`src/rtl/mem_port_arbiter_pkg.sv`:
```
// mem_arb_pkg: shared types and constants for the unified-memory port arbiter.
package mem_arb_pkg;
   typedef enum logic [1:0] {IDLE, BUSY_IF, BUSY_D} state_t;
   typedef enum logic {OWN_IF, OWN_D} owner_t;
   localparam int MEM_ARB_CNT_W = 4;
endpackage

```
`src/rtl/mem_port_arbiter_if.sv`:
```
// mem_port_arbiter_if: fetch, data and memory handshake bundle; slave is the arbiter, master is the core/memory side.
interface mem_port_arbiter_if;
   logic if_req, if_gnt, if_valid, if_stall;
   logic [31:0] if_addr, if_rdata;
   logic d_req, d_we, d_gnt, d_valid, d_stall;
   logic [2:0] d_funct3;
   logic [31:0] d_addr, d_wdata, d_rdata;
   logic mem_en, mem_we, mem_ready;
   logic [2:0] mem_funct3;
   logic [31:0] mem_addr, mem_wdata, mem_rdata;
   modport slave (
      input if_req, if_addr, d_req, d_we, d_addr, d_funct3, d_wdata, mem_ready, mem_rdata,
      output if_gnt, if_valid, if_rdata, if_stall, d_gnt, d_valid, d_rdata, d_stall,
      output mem_en, mem_we, mem_addr, mem_funct3, mem_wdata
   );
   modport master (
      output if_req, if_addr, d_req, d_we, d_addr, d_funct3, d_wdata, mem_ready, mem_rdata,
      input if_gnt, if_valid, if_rdata, if_stall, d_gnt, d_valid, d_rdata, d_stall,
      input mem_en, mem_we, mem_addr, mem_funct3, mem_wdata
   );
endinterface

```
`src/rtl/mem_port_arbiter_starve_ctr.sv`:
```
// mem_arb_starve_ctr: counts data grants issued while fetch waits; force_if asks the arbiter to serve fetch next.
module mem_arb_starve_ctr
   import mem_arb_pkg::*;
#(parameter int STARVE_MAX = 4)
(
   input logic clk,
   input logic reset,
   input logic if_req,
   input logic if_issue,
   input logic d_issue,
   output logic force_if
);
   logic [MEM_ARB_CNT_W-1:0] cnt;
   assign force_if = cnt == MEM_ARB_CNT_W'(STARVE_MAX);
   always_ff @(posedge clk)
      if (reset || if_issue || !if_req) cnt <= '0;
      else if (d_issue && !force_if) cnt <= cnt + 1'b1;
endmodule

```
`src/rtl/mem_port_arbiter.sv`:
```
// mem_port_arbiter: shares one single-port memory between fetch and data, data first.
// Define MEM_ARB_FAIRNESS_EN to force a fetch grant after STARVE_MAX consecutive data grants.
module mem_port_arbiter
   import mem_arb_pkg::*;
#(parameter int STARVE_MAX = 4)
(
   input logic clk,
   input logic reset,
   mem_port_arbiter_if.slave bus
);
   state_t state;
   owner_t win;
   logic force_if, if_ok, d_ok, free, pick_d, pick_if, issue, done_if, done_d;
   if (STARVE_MAX < 1 || STARVE_MAX > 15) begin : g_chk
      $error("STARVE_MAX must be in 1..15");
   end
`ifdef MEM_ARB_FAIRNESS_EN
   mem_arb_starve_ctr #(.STARVE_MAX(STARVE_MAX)) u_starve (
      .clk(clk),
      .reset(reset),
      .if_req(bus.if_req),
      .if_issue(free && pick_if),
      .d_issue(free && pick_d),
      .force_if(force_if)
   );
`else
   assign force_if = 1'b0;
`endif
   // A request is still high during its own grant pulse; it must not win again.
   assign if_ok = bus.if_req && !bus.if_gnt;
   assign d_ok = bus.d_req && !bus.d_gnt;
   assign done_if = state == BUSY_IF && bus.mem_ready;
   assign done_d = state == BUSY_D && bus.mem_ready;
   assign free = state == IDLE || done_if || done_d;
   assign pick_d = d_ok && !(force_if && if_ok);
   assign pick_if = if_ok && !pick_d;
   assign issue = free && (pick_d || pick_if);
   assign win = pick_d ? OWN_D : OWN_IF;
   assign bus.if_stall = bus.if_req && !done_if;
   assign bus.d_stall = bus.d_req && !done_d;
   always_ff @(posedge clk)
      if (reset) begin
         state <= IDLE;
         {bus.if_gnt, bus.if_valid, bus.d_gnt, bus.d_valid, bus.mem_en, bus.mem_we} <= '0;
         bus.mem_addr <= '0;
         bus.mem_funct3 <= '0;
         bus.mem_wdata <= '0;
         bus.if_rdata <= '0;
         bus.d_rdata <= '0;
      end else begin
         bus.if_gnt <= free && pick_if;
         bus.d_gnt <= free && pick_d;
         bus.mem_en <= issue;
         bus.if_valid <= done_if;
         bus.d_valid <= done_d;
         if (done_if) bus.if_rdata <= bus.mem_rdata;
         if (done_d) bus.d_rdata <= bus.mem_we ? '0 : bus.mem_rdata;
         if (free) state <= !issue ? IDLE : win == OWN_D ? BUSY_D : BUSY_IF;
         if (issue) begin
            bus.mem_we <= win == OWN_D && bus.d_we;
            bus.mem_addr <= win == OWN_D ? bus.d_addr : bus.if_addr;
            bus.mem_funct3 <= win == OWN_D ? bus.d_funct3 : 3'b010;
            bus.mem_wdata <= win == OWN_D ? bus.d_wdata : '0;
         end
      end
endmodule
```
`src/flat_wrapper.sv`:
```
// flat-port wrapper written by rule: the top's interface ports become plain ports
module mem_port_arbiter_flat import mem_arb_pkg::*;
#(parameter int STARVE_MAX = 4)
  (clk, reset, bus_if_req, bus_if_addr, bus_d_req, bus_d_we, bus_d_addr, bus_d_funct3, bus_d_wdata, bus_mem_ready, bus_mem_rdata, bus_if_gnt, bus_if_valid, bus_if_rdata, bus_if_stall, bus_d_gnt, bus_d_valid, bus_d_rdata, bus_d_stall, bus_mem_en, bus_mem_we, bus_mem_addr, bus_mem_funct3, bus_mem_wdata);
  mem_port_arbiter_if bus_i ();
  input logic clk;
  input logic reset;
  input wire logic [$bits(bus_i.if_req)-1:0] bus_if_req;
  input wire logic [$bits(bus_i.if_addr)-1:0] bus_if_addr;
  input wire logic [$bits(bus_i.d_req)-1:0] bus_d_req;
  input wire logic [$bits(bus_i.d_we)-1:0] bus_d_we;
  input wire logic [$bits(bus_i.d_addr)-1:0] bus_d_addr;
  input wire logic [$bits(bus_i.d_funct3)-1:0] bus_d_funct3;
  input wire logic [$bits(bus_i.d_wdata)-1:0] bus_d_wdata;
  input wire logic [$bits(bus_i.mem_ready)-1:0] bus_mem_ready;
  input wire logic [$bits(bus_i.mem_rdata)-1:0] bus_mem_rdata;
  output wire logic [$bits(bus_i.if_gnt)-1:0] bus_if_gnt;
  output wire logic [$bits(bus_i.if_valid)-1:0] bus_if_valid;
  output wire logic [$bits(bus_i.if_rdata)-1:0] bus_if_rdata;
  output wire logic [$bits(bus_i.if_stall)-1:0] bus_if_stall;
  output wire logic [$bits(bus_i.d_gnt)-1:0] bus_d_gnt;
  output wire logic [$bits(bus_i.d_valid)-1:0] bus_d_valid;
  output wire logic [$bits(bus_i.d_rdata)-1:0] bus_d_rdata;
  output wire logic [$bits(bus_i.d_stall)-1:0] bus_d_stall;
  output wire logic [$bits(bus_i.mem_en)-1:0] bus_mem_en;
  output wire logic [$bits(bus_i.mem_we)-1:0] bus_mem_we;
  output wire logic [$bits(bus_i.mem_addr)-1:0] bus_mem_addr;
  output wire logic [$bits(bus_i.mem_funct3)-1:0] bus_mem_funct3;
  output wire logic [$bits(bus_i.mem_wdata)-1:0] bus_mem_wdata;
  assign bus_i.if_req = bus_if_req;
  assign bus_i.if_addr = bus_if_addr;
  assign bus_i.d_req = bus_d_req;
  assign bus_i.d_we = bus_d_we;
  assign bus_i.d_addr = bus_d_addr;
  assign bus_i.d_funct3 = bus_d_funct3;
  assign bus_i.d_wdata = bus_d_wdata;
  assign bus_i.mem_ready = bus_mem_ready;
  assign bus_i.mem_rdata = bus_mem_rdata;
  assign bus_if_gnt = bus_i.if_gnt;
  assign bus_if_valid = bus_i.if_valid;
  assign bus_if_rdata = bus_i.if_rdata;
  assign bus_if_stall = bus_i.if_stall;
  assign bus_d_gnt = bus_i.d_gnt;
  assign bus_d_valid = bus_i.d_valid;
  assign bus_d_rdata = bus_i.d_rdata;
  assign bus_d_stall = bus_i.d_stall;
  assign bus_mem_en = bus_i.mem_en;
  assign bus_mem_we = bus_i.mem_we;
  assign bus_mem_addr = bus_i.mem_addr;
  assign bus_mem_funct3 = bus_i.mem_funct3;
  assign bus_mem_wdata = bus_i.mem_wdata;
  mem_port_arbiter #(.STARVE_MAX(STARVE_MAX)) u_core (.clk(clk), .reset(reset), .bus(bus_i));
endmodule
```
`config.mk`:
```
export PLATFORM = asap7
export DESIGN_NAME = mem_port_arbiter_flat
export DESIGN_NICKNAME = d
export VERILOG_FILES = /design/src/rtl/mem_port_arbiter_pkg.sv /design/src/rtl/mem_port_arbiter_if.sv /design/src/rtl/mem_port_arbiter_starve_ctr.sv /design/src/rtl/mem_port_arbiter.sv /design/src/flat_wrapper.sv
export SDC_FILE = /design/constraint.sdc
export NUM_CORES = 1
export LEC_CHECK = 0
export ABC_AREA = 1
export BUFFER_PORTS_ARGS = -buffer_cell BUFx2_ASAP7_75t_R
export CORE_MARGIN = 1.2
export CORE_UTILIZATION = 47
export CORNER = WC
export DETAILED_ROUTE_END_ITERATION = 16
export PLACE_DENSITY = 0.89
export SETUP_SLACK_MARGIN = 40.0
export SYNTH_ARGS = -nofsm -noshare
export SYNTH_HDL_FRONTEND = slang
export SYNTH_HIERARCHICAL = 1
export SYNTH_MINIMUM_KEEP_SIZE = 0
export SYNTH_SLANG_ARGS = --single-unit
```
`constraint.sdc`:
```
# times in ps, capacitances in fF
create_clock -name clk -period 350 [get_ports clk]
set_input_delay 35 -clock clk [delete_from_list [all_inputs] [get_ports clk]]
set_output_delay 35 -clock clk [all_outputs]
set_load 0.5 [all_outputs]
```
`asap7_excerpts/config.mk`:
```
# Excerpt of asap7/config.mk
# The design's config.mk overrides what is set with ?=.
export DONT_USE_CELLS          = *x1p*_ASAP7* *xp*_ASAP7*
export DONT_USE_CELLS          += SDF* ICG*
export PLACE_DENSITY ?= 0.60
export MIN_ROUTING_LAYER       ?= M2
export MIN_CLK_ROUTING_LAYER   ?= M4
export MAX_ROUTING_LAYER       ?= M7
```
`asap7_excerpts/tech.lef`:
```
# Excerpt of asap7/lef/asap7_tech_1x_201209.lef
LAYER M2
  TYPE ROUTING ;
  DIRECTION HORIZONTAL ;
  WIDTH 0.018 ;
  PITCH 0.045 0.036 ;
END M2
LAYER M3
  TYPE ROUTING ;
  DIRECTION VERTICAL ;
  PITCH 0.036 ;
  WIDTH 0.018 ;
END M3
LAYER M4
  TYPE ROUTING ;
  DIRECTION HORIZONTAL ;
  PITCH 0.048 ;
  WIDTH 0.024 ;
END M4
LAYER M5
  TYPE ROUTING ;
  DIRECTION VERTICAL ;
  PITCH 0.048 ;
  WIDTH 0.024 ;
END M5
LAYER M6
  TYPE ROUTING ;
  DIRECTION HORIZONTAL ;
  PITCH 0.064 ;
  WIDTH 0.032 ;
END M6
LAYER M7
  TYPE ROUTING ;
  DIRECTION VERTICAL ;
  PITCH 0.064 ;
  WIDTH 0.032 ;
  TYPE ROUTING ;
  DIRECTION VERTICAL ;
END M7
# Excerpt of asap7/lef/asap7sc7p5t_28_R_1x_220121a.lef
SITE asap7sc7p5t
  CLASS CORE ;
  SIZE 0.054 BY 0.270 ;
END asap7sc7p5t
```
`asap7_excerpts/setRC.tcl`:
```
# Excerpt of asap7/setRC.tcl
# kohm/um and fF/um, for estimates until the routed wires are extracted.
set_layer_rc -layer M2 -resistance 4.62311E-02 -capacitance 1.84542E-01
set_layer_rc -layer M3 -resistance 3.63251E-02 -capacitance 1.53955E-01
set_layer_rc -layer M4 -resistance 2.03083E-02 -capacitance 1.89434E-01
set_layer_rc -layer M5 -resistance 1.93005E-02 -capacitance 1.71593E-01
set_layer_rc -layer M6 -resistance 1.18619E-02 -capacitance 1.76146E-01
set_layer_rc -layer M7 -resistance 1.25311E-02 -capacitance 1.47030E-01
set_wire_rc -signal -resistance 3.23151E-02 -capacitance 1.73323E-01
set_wire_rc -clock -resistance 5.13971E-02 -capacitance 1.44549E-01
```
`asap7_excerpts/cells.lib`:
```
/* Excerpt of the cell library that the flow read, with its values unchanged. Cells: for some kinds
   of gate, the type with the most instances after synthesis of run 1. It also covers part of the
   worst setup path after layout of run 1. Some of that path's arcs have their delay table, with
   only the index points near the path's slews and loads. Of an arc's conditions, only those that
   set its delay on the path are kept. Units and nominal conditions, the same in each file, are
   given once. Other cells, attributes and tables are omitted. */
/* asap7/lib/NLDM/asap7sc7p5t_AO_RVT_SS_nldm_211120.lib.gz */
library (asap7sc7p5t_AO_RVT_SS_nldm_211120) {
  delay_model : table_lookup;
  capacitive_load_unit (1,ff);
  leakage_power_unit : "1pW";
  time_unit : "1ps";
  voltage_unit : "1V";
  nom_temperature : 100;
  nom_voltage : 0.63;
  operating_conditions (PVT_0P63V_100C) {
    process : 1;
    temperature : 100;
    voltage : 0.63;
  }
  lu_table_template (delay_template_7x7_x1) {
    variable_1 : input_net_transition;
    variable_2 : total_output_net_capacitance;
  }
  cell (AOI21x1_ASAP7_75t_R) {
    area : 0.11664;
    leakage_power () {
      value : 1808.77;
    }
    pin (Y) {
      direction : output;
      function : "(!A1 * !B) + (!A2 * !B)";
      timing () {
        related_pin : "B";
        timing_sense : negative_unate;
        timing_type : combinational;
        when : "(A1 * !A2)";
        cell_rise (delay_template_7x7_x1) {
          index_1 ("20, 40");
          index_2 ("0.72, 1.44, 2.88");
          values ( \
            "19.4792, 24.1901, 33.5064", \
            "24.5949, 30.3571, 39.7861" \
          );
        }
      }
    }
    pin (A1) {
      direction : input;
      capacitance : 1.02945;
      rise_capacitance : 1.02081;
      fall_capacitance : 1.02945;
    }
    pin (A2) {
      direction : input;
      capacitance : 0.885352;
      rise_capacitance : 0.885352;
      fall_capacitance : 0.883103;
    }
    pin (B) {
      direction : input;
      capacitance : 1.06635;
      rise_capacitance : 1.06635;
      fall_capacitance : 1.06424;
    }
  }
}
/* asap7/lib/NLDM/asap7sc7p5t_INVBUF_RVT_SS_nldm_220122.lib.gz */
library (asap7sc7p5t_INVBUF_RVT_SS_nldm_211120) {
  lu_table_template (delay_template_7x7_x1) {
    variable_1 : input_net_transition;
    variable_2 : total_output_net_capacitance;
  }
  cell (BUFx3_ASAP7_75t_R) {
    area : 0.08748;
    pin (Y) {
      direction : output;
      function : "A";
      timing () {
        related_pin : "A";
        timing_sense : positive_unate;
        timing_type : combinational;
        cell_fall (delay_template_7x7_x1) {
          index_1 ("10, 20, 40");
          index_2 ("1.44, 2.88, 5.76");
          values ( \
            "26.432, 29.8185, 35.4588", \
            "30.0864, 33.4763, 39.1304", \
            "37.0392, 40.4033, 46.0787" \
          );
        }
      }
    }
    pin (A) {
      direction : input;
      capacitance : 0.587707;
      rise_capacitance : 0.587656;
      fall_capacitance : 0.587707;
    }
  }
  cell (INVx1_ASAP7_75t_R) {
    area : 0.04374;
    leakage_power () {
      value : 707.158;
    }
    pin (Y) {
      direction : output;
      function : "!A";
    }
    pin (A) {
      direction : input;
      capacitance : 0.578766;
      rise_capacitance : 0.578766;
      fall_capacitance : 0.578112;
    }
  }
}
/* asap7/lib/NLDM/asap7sc7p5t_OA_RVT_SS_nldm_211120.lib.gz */
library (asap7sc7p5t_OA_RVT_SS_nldm_211120) {
  cell (OAI21x1_ASAP7_75t_R) {
    area : 0.11664;
    leakage_power () {
      value : 1909.21;
    }
    pin (Y) {
      direction : output;
      function : "(!A1 * !A2) + (!B)";
    }
    pin (A1) {
      direction : input;
      capacitance : 1.02824;
      rise_capacitance : 1.02824;
      fall_capacitance : 1.01848;
    }
    pin (A2) {
      direction : input;
      capacitance : 0.874367;
      rise_capacitance : 0.874367;
      fall_capacitance : 0.872499;
    }
    pin (B) {
      direction : input;
      capacitance : 1.16756;
      rise_capacitance : 1.16664;
      fall_capacitance : 1.16756;
    }
  }
}
/* asap7/lib/NLDM/asap7sc7p5t_SEQ_RVT_SS_nldm_220123.lib */
library (asap7sc7p5t_SEQ_RVT_SS_nldm_220123) {
  lu_table_template (delay_template_7x7) {
    variable_1 : input_net_transition;
    variable_2 : total_output_net_capacitance;
  }
  cell (DFFHQNx1_ASAP7_75t_R) {
    area : 0.2916;
    leakage_power () {
      value : 3148.24;
    }
    pin (QN) {
      direction : output;
      function : "IQN";
    }
    pin (CLK) {
      direction : input;
      capacitance : 0.446638;
      rise_capacitance : 0.446567;
      fall_capacitance : 0.446638;
    }
    pin (D) {
      direction : input;
      capacitance : 0.524726;
      rise_capacitance : 0.524726;
      fall_capacitance : 0.518657;
    }
    ff (IQN,IQNN) {
      clocked_on : "CLK";
      next_state : "!D";
    }
  }
  cell (DFFHQNx2_ASAP7_75t_R) {
    area : 0.30618;
    pin (QN) {
      direction : output;
      function : "IQN";
      timing () {
        related_pin : "CLK";
        timing_sense : non_unate;
        timing_type : rising_edge;
        cell_fall (delay_template_7x7) {
          index_1 ("10, 20, 40");
          index_2 ("1.44, 2.88, 5.76");
          values ( \
            "89.4585, 98.9189, 113.782", \
            "92.9976, 102.521, 117.31", \
            "99.9071, 109.42, 124.205" \
          );
        }
      }
    }
    pin (CLK) {
      direction : input;
      capacitance : 0.44817;
      rise_capacitance : 0.44817;
      fall_capacitance : 0.446599;
    }
    pin (D) {
      direction : input;
      capacitance : 0.52508;
      rise_capacitance : 0.52508;
      fall_capacitance : 0.519063;
    }
    ff (IQN,IQNN) {
      clocked_on : "CLK";
      next_state : "!D";
    }
  }
}
/* asap7/lib/NLDM/asap7sc7p5t_SIMPLE_RVT_SS_nldm_211120.lib.gz */
library (asap7sc7p5t_SIMPLE_RVT_SS_nldm_211120) {
  lu_table_template (delay_template_7x7_x1) {
    variable_1 : input_net_transition;
    variable_2 : total_output_net_capacitance;
  }
  cell (NAND2x1_ASAP7_75t_R) {
    area : 0.08748;
    leakage_power () {
      value : 1019.9;
    }
    pin (Y) {
      direction : output;
      function : "(!A) + (!B)";
    }
    pin (A) {
      direction : input;
      capacitance : 0.924899;
      rise_capacitance : 0.924899;
      fall_capacitance : 0.89242;
    }
    pin (B) {
      direction : input;
      capacitance : 0.924444;
      rise_capacitance : 0.924352;
      fall_capacitance : 0.924444;
    }
  }
  cell (NAND2x2_ASAP7_75t_R) {
    area : 0.1458;
    pin (Y) {
      direction : output;
      function : "(!A) + (!B)";
      timing () {
        related_pin : "A";
        timing_sense : negative_unate;
        timing_type : combinational;
        cell_rise (delay_template_7x7_x1) {
          index_1 ("5, 10, 20");
          index_2 ("1.44, 2.88");
          values ( \
            "14.9788, 19.7408", \
            "16.5753, 21.4107", \
            "20.1572, 24.9434" \
          );
        }
      }
    }
    pin (A) {
      direction : input;
      capacitance : 1.79122;
      rise_capacitance : 1.79122;
      fall_capacitance : 1.73033;
    }
    pin (B) {
      direction : input;
      capacitance : 1.91095;
      rise_capacitance : 1.91095;
      fall_capacitance : 1.90864;
    }
  }
}
```
The excerpt's cells in the synthesized netlist of run 1
- instances and area (cell ; count ; area of all instances (um^2)):
    INVx1 ; 244 ; 10.673
    DFFHQNx1 ; 139 ; 40.532
    NAND2x1 ; 103 ; 9.010
    OAI21x1 ; 102 ; 11.897
    AOI21x1 ; 65 ; 7.582
    BUFx3 ; 14 ; 1.225
    NAND2x2 ; 1 ; 0.146
    types not in the excerpt (16) ; 224 ; 23.707
    all cells ; 892 ; 104.772

Slew, load and delay along the final worst setup path of run 1
Extracted parasitics: loads include the wires, and delays are computed at the effective capacitance, not at the whole load.
- kind: register to register
- launch clock arrival: 121.0 ps
- arcs (cell ; timing arc ; edges ; wire delay to the input (ps) ; input transition (ps) ; output load (fF) ; cell delay (ps)):
    DFFHQNx2 ; CLK->QN ; rise->fall ; 0.0 ; 22.1 ; 1.80 ; 96.1
    BUFx6f ; A->Y ; fall->fall ; 0.1 ; 41.1 ; 5.37 ; 38.7
    NAND2x2 ; A->Y ; fall->rise ; 0.4 ; 17.3 ; 2.44 ; 22.5
    NOR2x2 ; A->Y ; rise->fall ; 0.2 ; 29.8 ; 1.88 ; 21.6
    BUFx2 ; A->Y ; fall->fall ; 0.1 ; 20.8 ; 1.03 ; 31.9
    BUFx3 ; A->Y ; fall->fall ; 0.1 ; 12.8 ; 1.17 ; 26.8
    BUFx6f ; A->Y ; fall->fall ; 0.1 ; 11.5 ; 6.78 ; 30.0
    BUFx6f ; A->Y ; fall->fall ; 0.5 ; 19.1 ; 1.85 ; 27.2
    BUFx6f ; A->Y ; fall->fall ; 0.3 ; 10.5 ; 5.26 ; 28.0
    AO21x1 ; A2->Y ; fall->fall ; 0.8 ; 16.6 ; 1.76 ; 38.0
    AOI21x1 ; B->Y ; fall->rise ; 0.3 ; 27.4 ; 1.04 ; 23.6
- arrival: 508.3 ps
- required time: 446.8 ps
- path slack: -61.6 ps

==> qor.csv, run 1 <==
metric,value,unit
worstPathRequired,447,ps
die_w,17.33,um
cts.clk_slew.worst_paths,23,ps
synth_area,104.8,um2
grt_pass1_vias,9874,
start_util,48.39,%
grt_max_degree,36,
report.final.slew_viol_count,0,
layout_setup_ws,-61.58,ps
power,1220,uW
fin_nets,1632,
fill_cells,778,
violations,setup timing,
critPathMaxFanout,6,
synth-seq-cells,139,
status,finished with violations,
setup_violations,114,
antenna_left,0,
fp.dieH,17.33,um
drcViolationCount,0,
cp.arrival,508,ps
p_int,861.8,uW
leakagePower,2.366,uW
end_kind,register,
io_buffers,275,
period_needed,411.6,ps
coreArea,216.5,um2
critPathKind,reg2reg,
finalHoldViolCount,0,
drt-wirelength-per-cell,2.155,um
p_sw_share,29.17,%
grt_first_pass_wirelength,4956,um
power_frac_comb,30.9,%
ir_drop,0.003896,V
ys_seq_area_share,38.69,%
p_sw,356.0,uW
postSynthAreaPerCell,0.1175,um2
dp_hpwl,1875,um
instances_no_fill,1616,
seqPwrFrac,35.5,%
dpl_worst_slack,6.814,ps
slew_headroom,59.08,%
root_buffer,BUFx4,
whs,4.204,ps
worst_slew_pin_slew,130.9,ps
numCtsBuffers,17,
drive_gt1_share,56.10,%
cts_tree,done,
clk_path_buf_depth,2,
yosysWarnings,33,
die-area,300.3,um2
grt_usage,13.01,%
timing.fmax,2430,MHz
via_per_inst,6.212,
insertedDiodeCount,0,
period_share,117.6,%
hp-class,in2reg,
start_kind,register,
ioPinCount,276,
setup-tns-final,-3484,ps
p_clk_share,33.5,%
synth_nets,1029,
clk_latency,122,ps
power_density,7247,nW/um2
cts.htree.levels,4,
drtIter0Drc,163,
drt_wl_total,3483,um
grt_setup_unrepaired,yes,
grt_overflow,0,
cts.sinks,139,
fin_skew,8.137,ps
netlist_instances,892,
place.gp.congestion,0.5686,
via_count,10040,
drtPass1Iterations,4,
areaGrowthSynthToFinish,60.70,%
synth_cell_type_count,23,
dpl.cell_count,1262,
rows,54,
max_cap_violations,0,
-- layer usage --
layer	track usage [%]	wire (um)
M7	0	0
M6	0	0
M5	7.286	313
M4	3.957	320
M3	28.85	1833
M2	23.21	1016
-- path summary, 6_finish.rpt --
| path | from | endpoint | slack, ps | cells after the start |
|---|---|---|---|---|
| worst min register to register | u_core/bus.if_rdata[23] | u_core/bus.if_rdata[23] | 78 | 1 |
| worst max-delay path | u_core/state[1] | u_core/bus.if_rdata[1] | -62 | 10 |
| worst max register to register | u_core/state[1] | u_core/bus.if_rdata[1] | -62 | 10 |
| worst min-delay path | bus_d_addr[20] | u_core/bus.mem_addr[20] | 4 | 6 |
-- critical path, stage by stage, from the launching register on --
cell,delay (ps)
DFFHQNx2,96
BUFx6f,39
NAND2x2,22
NOR2x2,22
BUFx2,32
BUFx3,27
BUFx6f,30
BUFx6f,27
BUFx6f,28
AO21x1,38
AOI21x1,24
-- per-stage QoR --
step	instance area [um2]	util (%)
after floorplan	105.0	-
final	168.4	77.76
after global placement	127.1	58.71
after CTS	163.2	75.37
after global routing	168.4	77.76
after detailed placement	127.1	58.71
-- state kept, by name (all words and copies together) (netlist names), 2 cells and up --
register,flops
u_core/bus.if_rdata,32
u_core/bus.d_rdata,32
u_core/bus.mem_funct3,3
u_core/bus.mem_wdata,32
u_core/state,2
u_core/bus.mem_addr,32
-- cell usage in the layout (no fill, tap or decap) --
cell	instances
INVx1	216
NAND2x1	39
OAI22x1	1
BUFx3	15
NOR2x1	36
BUFx10	17
MAJx2	1
AO21x1	32
BUFx12f	29
INVx3	5
NAND2x2	65
AND2x2	25
OR3x1	1
BUFx5	3
OR4x1	32
DFFHQNx2	1
INVx2	29
BUFx6f	39
AND2x4	14
BUFx4	2
BUFx24	3
OR2x2	1
INVx6	2
NOR2x2	36
BUFx4f	4
INVx5	3
BUFx2	550
AOI21x1	65
CKINVDCx5p33	1
OAI21x1	102
NAND3x2	1
DFFHQNx1	138
-- cells by family (layout without fill, tap and decap cells) --
kind of cell | after synthesis | in the layout | synth area share, %
and+or+nand+nor | 250 | 250 | 24.07
DFF | 139 | 139 | 38.69
buffers and inverters | 302 | 918 | 15.71
adders and majority gates | 1 | 1 | 0.1252
AOI/OAI and AO/OA | 200 | 200 | 21.40
-- power groups by stage --
| stage | clock, uW | sequential [uW] | combinational (uW) |
|---|---|---|---|
| after global placement | 0 | 444 | 248 |
| after global routing | 423 | 434 | 392 |
| after CTS | 409 | 433 | 350 |
| after floorplan | 0 | 442 | 186 |
| final | 409 | 433 | 378 |
| after detailed placement | 0 | 445 | 251 |
-- timing repair --
| action | CTS | global route |
|---|---|---|
| pin swaps | 115 | 62 |
| endpoints found under the setup margin | 138 | 196 |
| hold endpoints to repair | 135 | 0 |
| gates resized for setup | 186 | 65 |
| setup buffers | 25 | 38 |
| hold buffers | 238 | 0 |
| gates cloned | 14 | 7 |
-- cells in the mapped netlist (all sizes together) --
cell type,number,area (um2)
MAJ,1,0.1312
INV,247,10.85
OAI21,102,11.90
OR4,32,3.266
OR2,1,0.08748
NOR2,72,8.281
AO21,32,2.799
NAND3,1,0.2916
DFFHQN,139,40.53
NAND2,104,9.156
AOI21,65,7.582
BUF,55,5.613
OR3,1,0.08748
AND2,39,4.053
OAI22,1,0.1458
-- layout make-up --
| class | count | area, um2 | share of cell area (%) |
|---|---|---|---|
| Clock inverter | 9 | 1.035 | 0.6148 |
| Timing Repair Buffer | 639 | 55.48 | 32.95 |
| Sequential cell | 139 | 40.55 | 24.08 |
| Tap cell | 108 | 3.149 | 1.870 |
| Clock buffer | 23 | 5.030 | 2.988 |
| Multi-Input combinational cell | 451 | 51.80 | 30.77 |
| Inverter | 247 | 11.33 | 6.728 |
Power figures use the tool's default switching activity.
==> run 2, diff against run 1 <==
--- a/config.mk
+++ b/config.mk
@@ -12,6 +12,7 @@
 export CORNER = WC
 export DETAILED_ROUTE_END_ITERATION = 16
 export PLACE_DENSITY = 0.89
+export RECOVER_POWER = 25
 export SETUP_SLACK_MARGIN = 40.0
 export SYNTH_ARGS = -nofsm -noshare
 export SYNTH_HDL_FRONTEND = slang
==> qor.csv, run 2 (synthesized netlist as in run 1, its figures left out) <==
metric,value,unit,change
status,finished with violations,,
violations,setup timing,,
min_from,bus_d_addr[20],,
max_cap_violations,0,,unchanged
wl_m2,1016,um,unchanged
ir_drop,0.003895,V,about the same
dr_wl_m3,1833,um,unchanged
setup-tns-final,-3732,ps,-247.9 ps
slowest_stage,DFFHQNx1,,
root_buffer,BUFx4,,
grt_max_degree,36,,unchanged
final_common_cell,BUFx2,,
drt-wirelength-per-cell,2.155,um,unchanged
cpMostUsedCell,BUFx6f,,
fin_nets,1632,,unchanged
dpl.cell_count,1262,,unchanged
areaGrowthSynthToFinish,60.63,%,about the same
numCtsBuffers,17,,unchanged
antenna_left,0,,unchanged
setup_violations,121,,+6.1%
drt_wl_total,3483,um,unchanged
fin_skew,8.137,ps,unchanged
dr.max_layer_used,M5,,
clk_latency,122,ps,about the same
rows,54,,unchanged
drtIter0Drc,163,,unchanged
worst_slew_pin_slew,130.9,ps,-0.0001221 ps
whs_path_depth,6,,unchanged
clk_path_buf_depth,2,,unchanged
path_cells,BUFx3 -> BUFx6f -> NOR2x2 -> BUFx2 -> BUFx3 -> BUFx6f -> BUFx6f -> BUFx6f -> AO21x1 -> AOI21x1,,
slew_headroom,59.08,%,unchanged
worstPathRequired,447,ps,about the same
cp.arrival,508,ps,about the same
cts.clk_slew.worst_paths,23,ps,about the same
via_count,10040,,unchanged
worst-path-buf-inv,7,,+1
die-area,300.3,um2,unchanged
cts.sinks,139,,unchanged
period_share,117.5,%,about the same
instances_no_fill,1616,,unchanged
r2r_start,u_core/state[0],,
worstReg2RegEnd,u_core/bus.if_rdata[1],,
end_kind,register,,
leakagePower,2.364,uW,about the same
critPathKind,reg2reg,,
drtPass1Iterations,4,,unchanged
critPathTopFamily,buffers and inverters,,
cp_slowest_stage_delay,96,ps,about the same
finalHoldViolCount,0,,unchanged
ioPinCount,276,,unchanged
report.final.slew_viol_count,0,,unchanged
io_buffers,275,,unchanged
period_needed,411.3,ps,-0.3262 ps
timing.reg2reg.setup_slack,-61,ps,about the same
hp-class,in2reg,,
grt_pass1_vias,9874,,unchanged
layout_setup_ws,-61.26,ps,+0.3262 ps
fill_cells,778,,unchanged
start_util,48.39,%,unchanged
die_w,17.33,um,unchanged
grt_setup_unrepaired,yes,,
crit_start,u_core/state[0],,
via_per_inst,6.212,,unchanged
grt_first_pass_wirelength,4956,um,unchanged
final_cell_mix,"BUFx2 (551), INVx1 (216), DFFHQNx1 (138)",,
worstRegToRegCells,10,,unchanged
drcViolationCount,0,,unchanged
insertedDiodeCount,0,,unchanged
fp.dieH,17.33,um,unchanged
grt_usage,13.01,%,unchanged
drive_gt1_share,56.10,%,unchanged
dp_hpwl,1875,um,unchanged
coreArea,216.5,um2,unchanged
timing.fmax,2432,MHz,about the same
whs_endpoint,u_core/bus.mem_addr[20],,
place.gp.congestion,0.5686,,unchanged
cts.htree.levels,4,,unchanged
cts_tree,done,,
start_kind,register,,
critPathMaxFanout,6,,unchanged
dr_wl_m4,320,um,unchanged
grt_overflow,0,,unchanged
power_density,7247,nW/um2,about the same
==> run 2: cell types whose count changed in the layout (fill, tap and decap cells not counted) <==
cell | previous run | this run
BUFx2 | 550 | 551
BUFx6f | 39 | 38
==> run 2: through the flow <==
stage	util, %	power (uW)	hold slack [ps]	area (um2)	setup slack, ps
3_5_place_dp	58.71	696.1	69.32	127.1	6.814
6_report	77.73	1220	4.204	168.3	-61.26
3_3_place_gp	58.71	692.7	68.61	127.1	8.594
4_1_cts	75.37	1192	1.184	163.2	-56.00
2_1_floorplan	-	628.0	41.63	105.0	-3.504
5_1_grt	77.73	1249	0.2435	168.3	-72.55
==> run 2: worst max path at each step <==
stage	to	slack [ps]	cells after the start
finish	u_core/bus.if_rdata[1]	-61	10
floorplan	u_core/bus.mem_addr[27]	-4	7
global placement	u_core/bus.mem_wdata[28]	9	7
detailed placement	u_core/bus.mem_wdata[12]	7	7
global route	bus_if_stall	-73	6
CTS	bus_if_stall	-56	6
==> run 2: timing repair <==
item                       in CTS  in global routing
setup endpoints to repair     138                196
pin swaps                     115                 62
hold endpoints to repair      135                  0
hold buffers                  238                  0
setup buffers                  25                 38
cloned                         14                  7
resized for setup             186                 65
==> run 2: cell type report <==
type,count,area [um2],area share (%)
Tap cell,108,3.149,1.871
Clock buffer,23,5.030,2.989
Timing Repair Buffer,639,55.40,32.92
Inverter,247,11.33,6.731
Sequential cell,139,40.55,24.09
Multi-Input combinational cell,451,51.80,30.78
Clock inverter,9,1.035,0.6151
==> run 2: routing by layer <==
metal  up-vias  global-route usage [%]
M5           0                   7.286
M1        3858                       -
M6           0                       0
M7           -                       0
M3         784                   28.85
M4         267                   3.957
M2        5130                   23.21
==> run 2: worst register-to-register path: cells and delay by family (launching register included) <==
kind / cells / stage delay, ps
AND/OR/NAND/NOR: 1 / 15
buffers and inverters: 7 / 213
flip-flops: 1 / 96
AO/OA/AOI/OAI: 2 / 63
==> run 2: where the power goes <==
| group | total [uW] | leakage [uW] | switching (uW) | internal, uW |
|---|---|---|---|---|
| clock | 409 | 0.119 | 160 | 249 |
| sequential | 433 | 0.372 | 17.8 | 415 |
| combinational | 377 | 1.87 | 178 | 197 |
==> run 3, diff against run 2 <==
--- a/config.mk
+++ b/config.mk
@@ -13,6 +13,7 @@
 export DETAILED_ROUTE_END_ITERATION = 16
 export PLACE_DENSITY = 0.89
 export RECOVER_POWER = 25
+export REMOVE_ABC_BUFFERS = 1
 export SETUP_SLACK_MARGIN = 40.0
 export SYNTH_ARGS = -nofsm -noshare
 export SYNTH_HDL_FRONTEND = slang
==> qor.csv, run 3 (synthesized netlist as in run 1, its figures left out) <==
metric,value,unit,change
die-area,300.3,um2,unchanged
drtIter0Drc,112,,-31%
drt-wirelength-per-cell,2.177,um,+0.99%
numCtsBuffers,17,,unchanged
start_kind,register,,
crit_start,u_core/state[0],,
fin_skew,8.081,ps,-0.05649 ps
power_frac_comb,28.5,%,-2.4 points
grt_pass1_vias,9656,,-2.2%
finalHoldViolCount,0,,unchanged
fin_nets,1614,,-1.1%
clk_path_buf_depth,2,,unchanged
drtPass1Iterations,4,,unchanged
grt_overflow,0,,unchanged
drcViolationCount,0,,unchanged
grt_max_degree,48,,+33%
dr_wl_m3,1883,um,+2.7%
cts.sinks,139,,unchanged
via_per_inst,6.171,,-0.66%
ir_drop,0.003825,V,-1.8%
drt_wl_total,3476,um,-0.20%
period_needed,397.4,ps,-13.88 ps
worst_slew_pin_slew,228.1,ps,+97.11 ps
power_density,7940,nW/um2,+9.6%
setup_violations,71,,-41%
cts_tree,done,,
slew_headroom,28.73,%,-30 points
coreArea,216.5,um2,unchanged
p_int,945.0,uW,+9.7%
worstPathRequired,448,ps,+2 ps
post_dp_cell_area,126.2,um2,-0.73%
dr_wl_m4,380,um,+19%
clk_latency,123,ps,about the same
drive_gt1_share,51.44,%,-4.7 points
start_util,48.39,%,unchanged
fp.dieH,17.33,um,unchanged
io_buffers,275,,unchanged
rows,54,,unchanged
end_kind,register,,
period_share,113.5,%,-4.0 points
hp-class,in2reg,,
grt_setup_unrepaired,yes,,
seqPwrFrac,33.3,%,-2.2 points
final_cell_mix,"BUFx2 (554), INVx1 (241), DFFHQNx1 (138)",,
root_buffer,BUFx4,,
critPathMaxFanout,7,,+1
timing.fmax,2517,MHz,+3.5%
report.final.slew_viol_count,0,,unchanged
wl_m2,1047,um,+3.1%
violations,setup timing,,
via_count,9855,,-1.8%
status,finished with violations,,
final_area,164.3,um2,-2.3%
final_common_cell,BUFx2,,
antenna_left,0,,unchanged
final_util,75.91,%,-1.8 points
p_clk_share,38.2,%,+4.6 points
dp_hpwl,1798,um,-4.1%
p_sw_share,27.41,%,-1.8 points
place.gp.congestion,0.5519,,-2.9%
ioPinCount,276,,unchanged
cts.clk_slew.worst_paths,26,ps,+3 ps
max_cap_violations,0,,unchanged
grt_usage,12.71,%,-0.30 points
r2r_start,u_core/state[0],,
leakagePower,2.235,uW,-5.5%
cts.htree.levels,4,,unchanged
critPathKind,reg2reg,,
areaGrowthSynthToFinish,56.86,%,
die_w,17.33,um,unchanged
insertedDiodeCount,0,,unchanged
layout_setup_ws,-47.37,ps,+13.88 ps
min_from,bus_d_addr[13],,
grt_first_pass_wirelength,4895,um,-1.2%
cp.arrival,496,ps,-12 ps
p_sw,357.6,uW,+0.49%
run 3: critical path, stage by stage, from the launching register on:
cell      delay, ps
DFFHQNx1        101
NAND2x2          34
NOR2x2           25
BUFx3            32
OAI21x1          38
BUFx6f           54
BUFx12f          38
OAI21x1          23
NOR2x2           21
run 3: what timing repair did:
item                                    CTS  global route
gates cloned                             10             4
hold buffers                            238             3
setup buffers                             9            50
endpoints found under the setup margin  137           191
endpoints found under the hold margin   138             3
resized for setup                       116            49
pin swaps                                51            33
run 3: power groups by stage:
stage	Sequential (uW)	Combinational, uW	Clock [uW]
after floorplan	444	175	0
after global placement	444	244	0
after detailed placement	445	248	0
after CTS	434	336	496
after global routing	435	384	509
final	434	372	499
run 3: through the flow:
step / cells / setup slack, ps / TNS (ps) / power (uW) / hold slack (ps)
after CTS: 1540 / -48.67 / -2279 / 1266 / 0.9943
after detailed placement: 1252 / 4.482 / 0 / 692.6 / 69.64
after floorplan: 837 / -711.4 / -62696 / 619.1 / 26.32
after global routing: 1597 / -57.57 / -2937 / 1328 / 0.6530
final: 1597 / -47.37 / -2396 / 1305 / 5.403
after global placement: 1252 / 6.830 / 0 / 688.7 / 68.90
run 3: cell type report:
cell class | instances | area [um2]
clock buffer | 27 | 6.823
sequential | 139 | 40.55
clock inverter | 4 | 0.6561
fill | 718 | 52.17
timing repair buffer | 621 | 51.37
tap | 108 | 3.149
inverter | 247 | 10.94
multi-input combinational | 451 | 50.87
run 3: layer usage:
layer	vias up	global-route usage [%]	share of wire, %
M7	-	0	0
M6	0	0	0
M3	770	28.25	54
M2	5070	23.91	30
M5	4	3.978	4.7
M4	190	5.456	11
M1	3821	-	-
run 3: worst paths after layout:
path,to,slack [ps],cells after the start
max,u_core/bus.mem_addr[29],-47,8
min,u_core/bus.mem_addr[13],5,6
max reg2reg,u_core/bus.mem_addr[29],-47,8
min reg2reg,u_core/bus.if_rdata[12],78,1
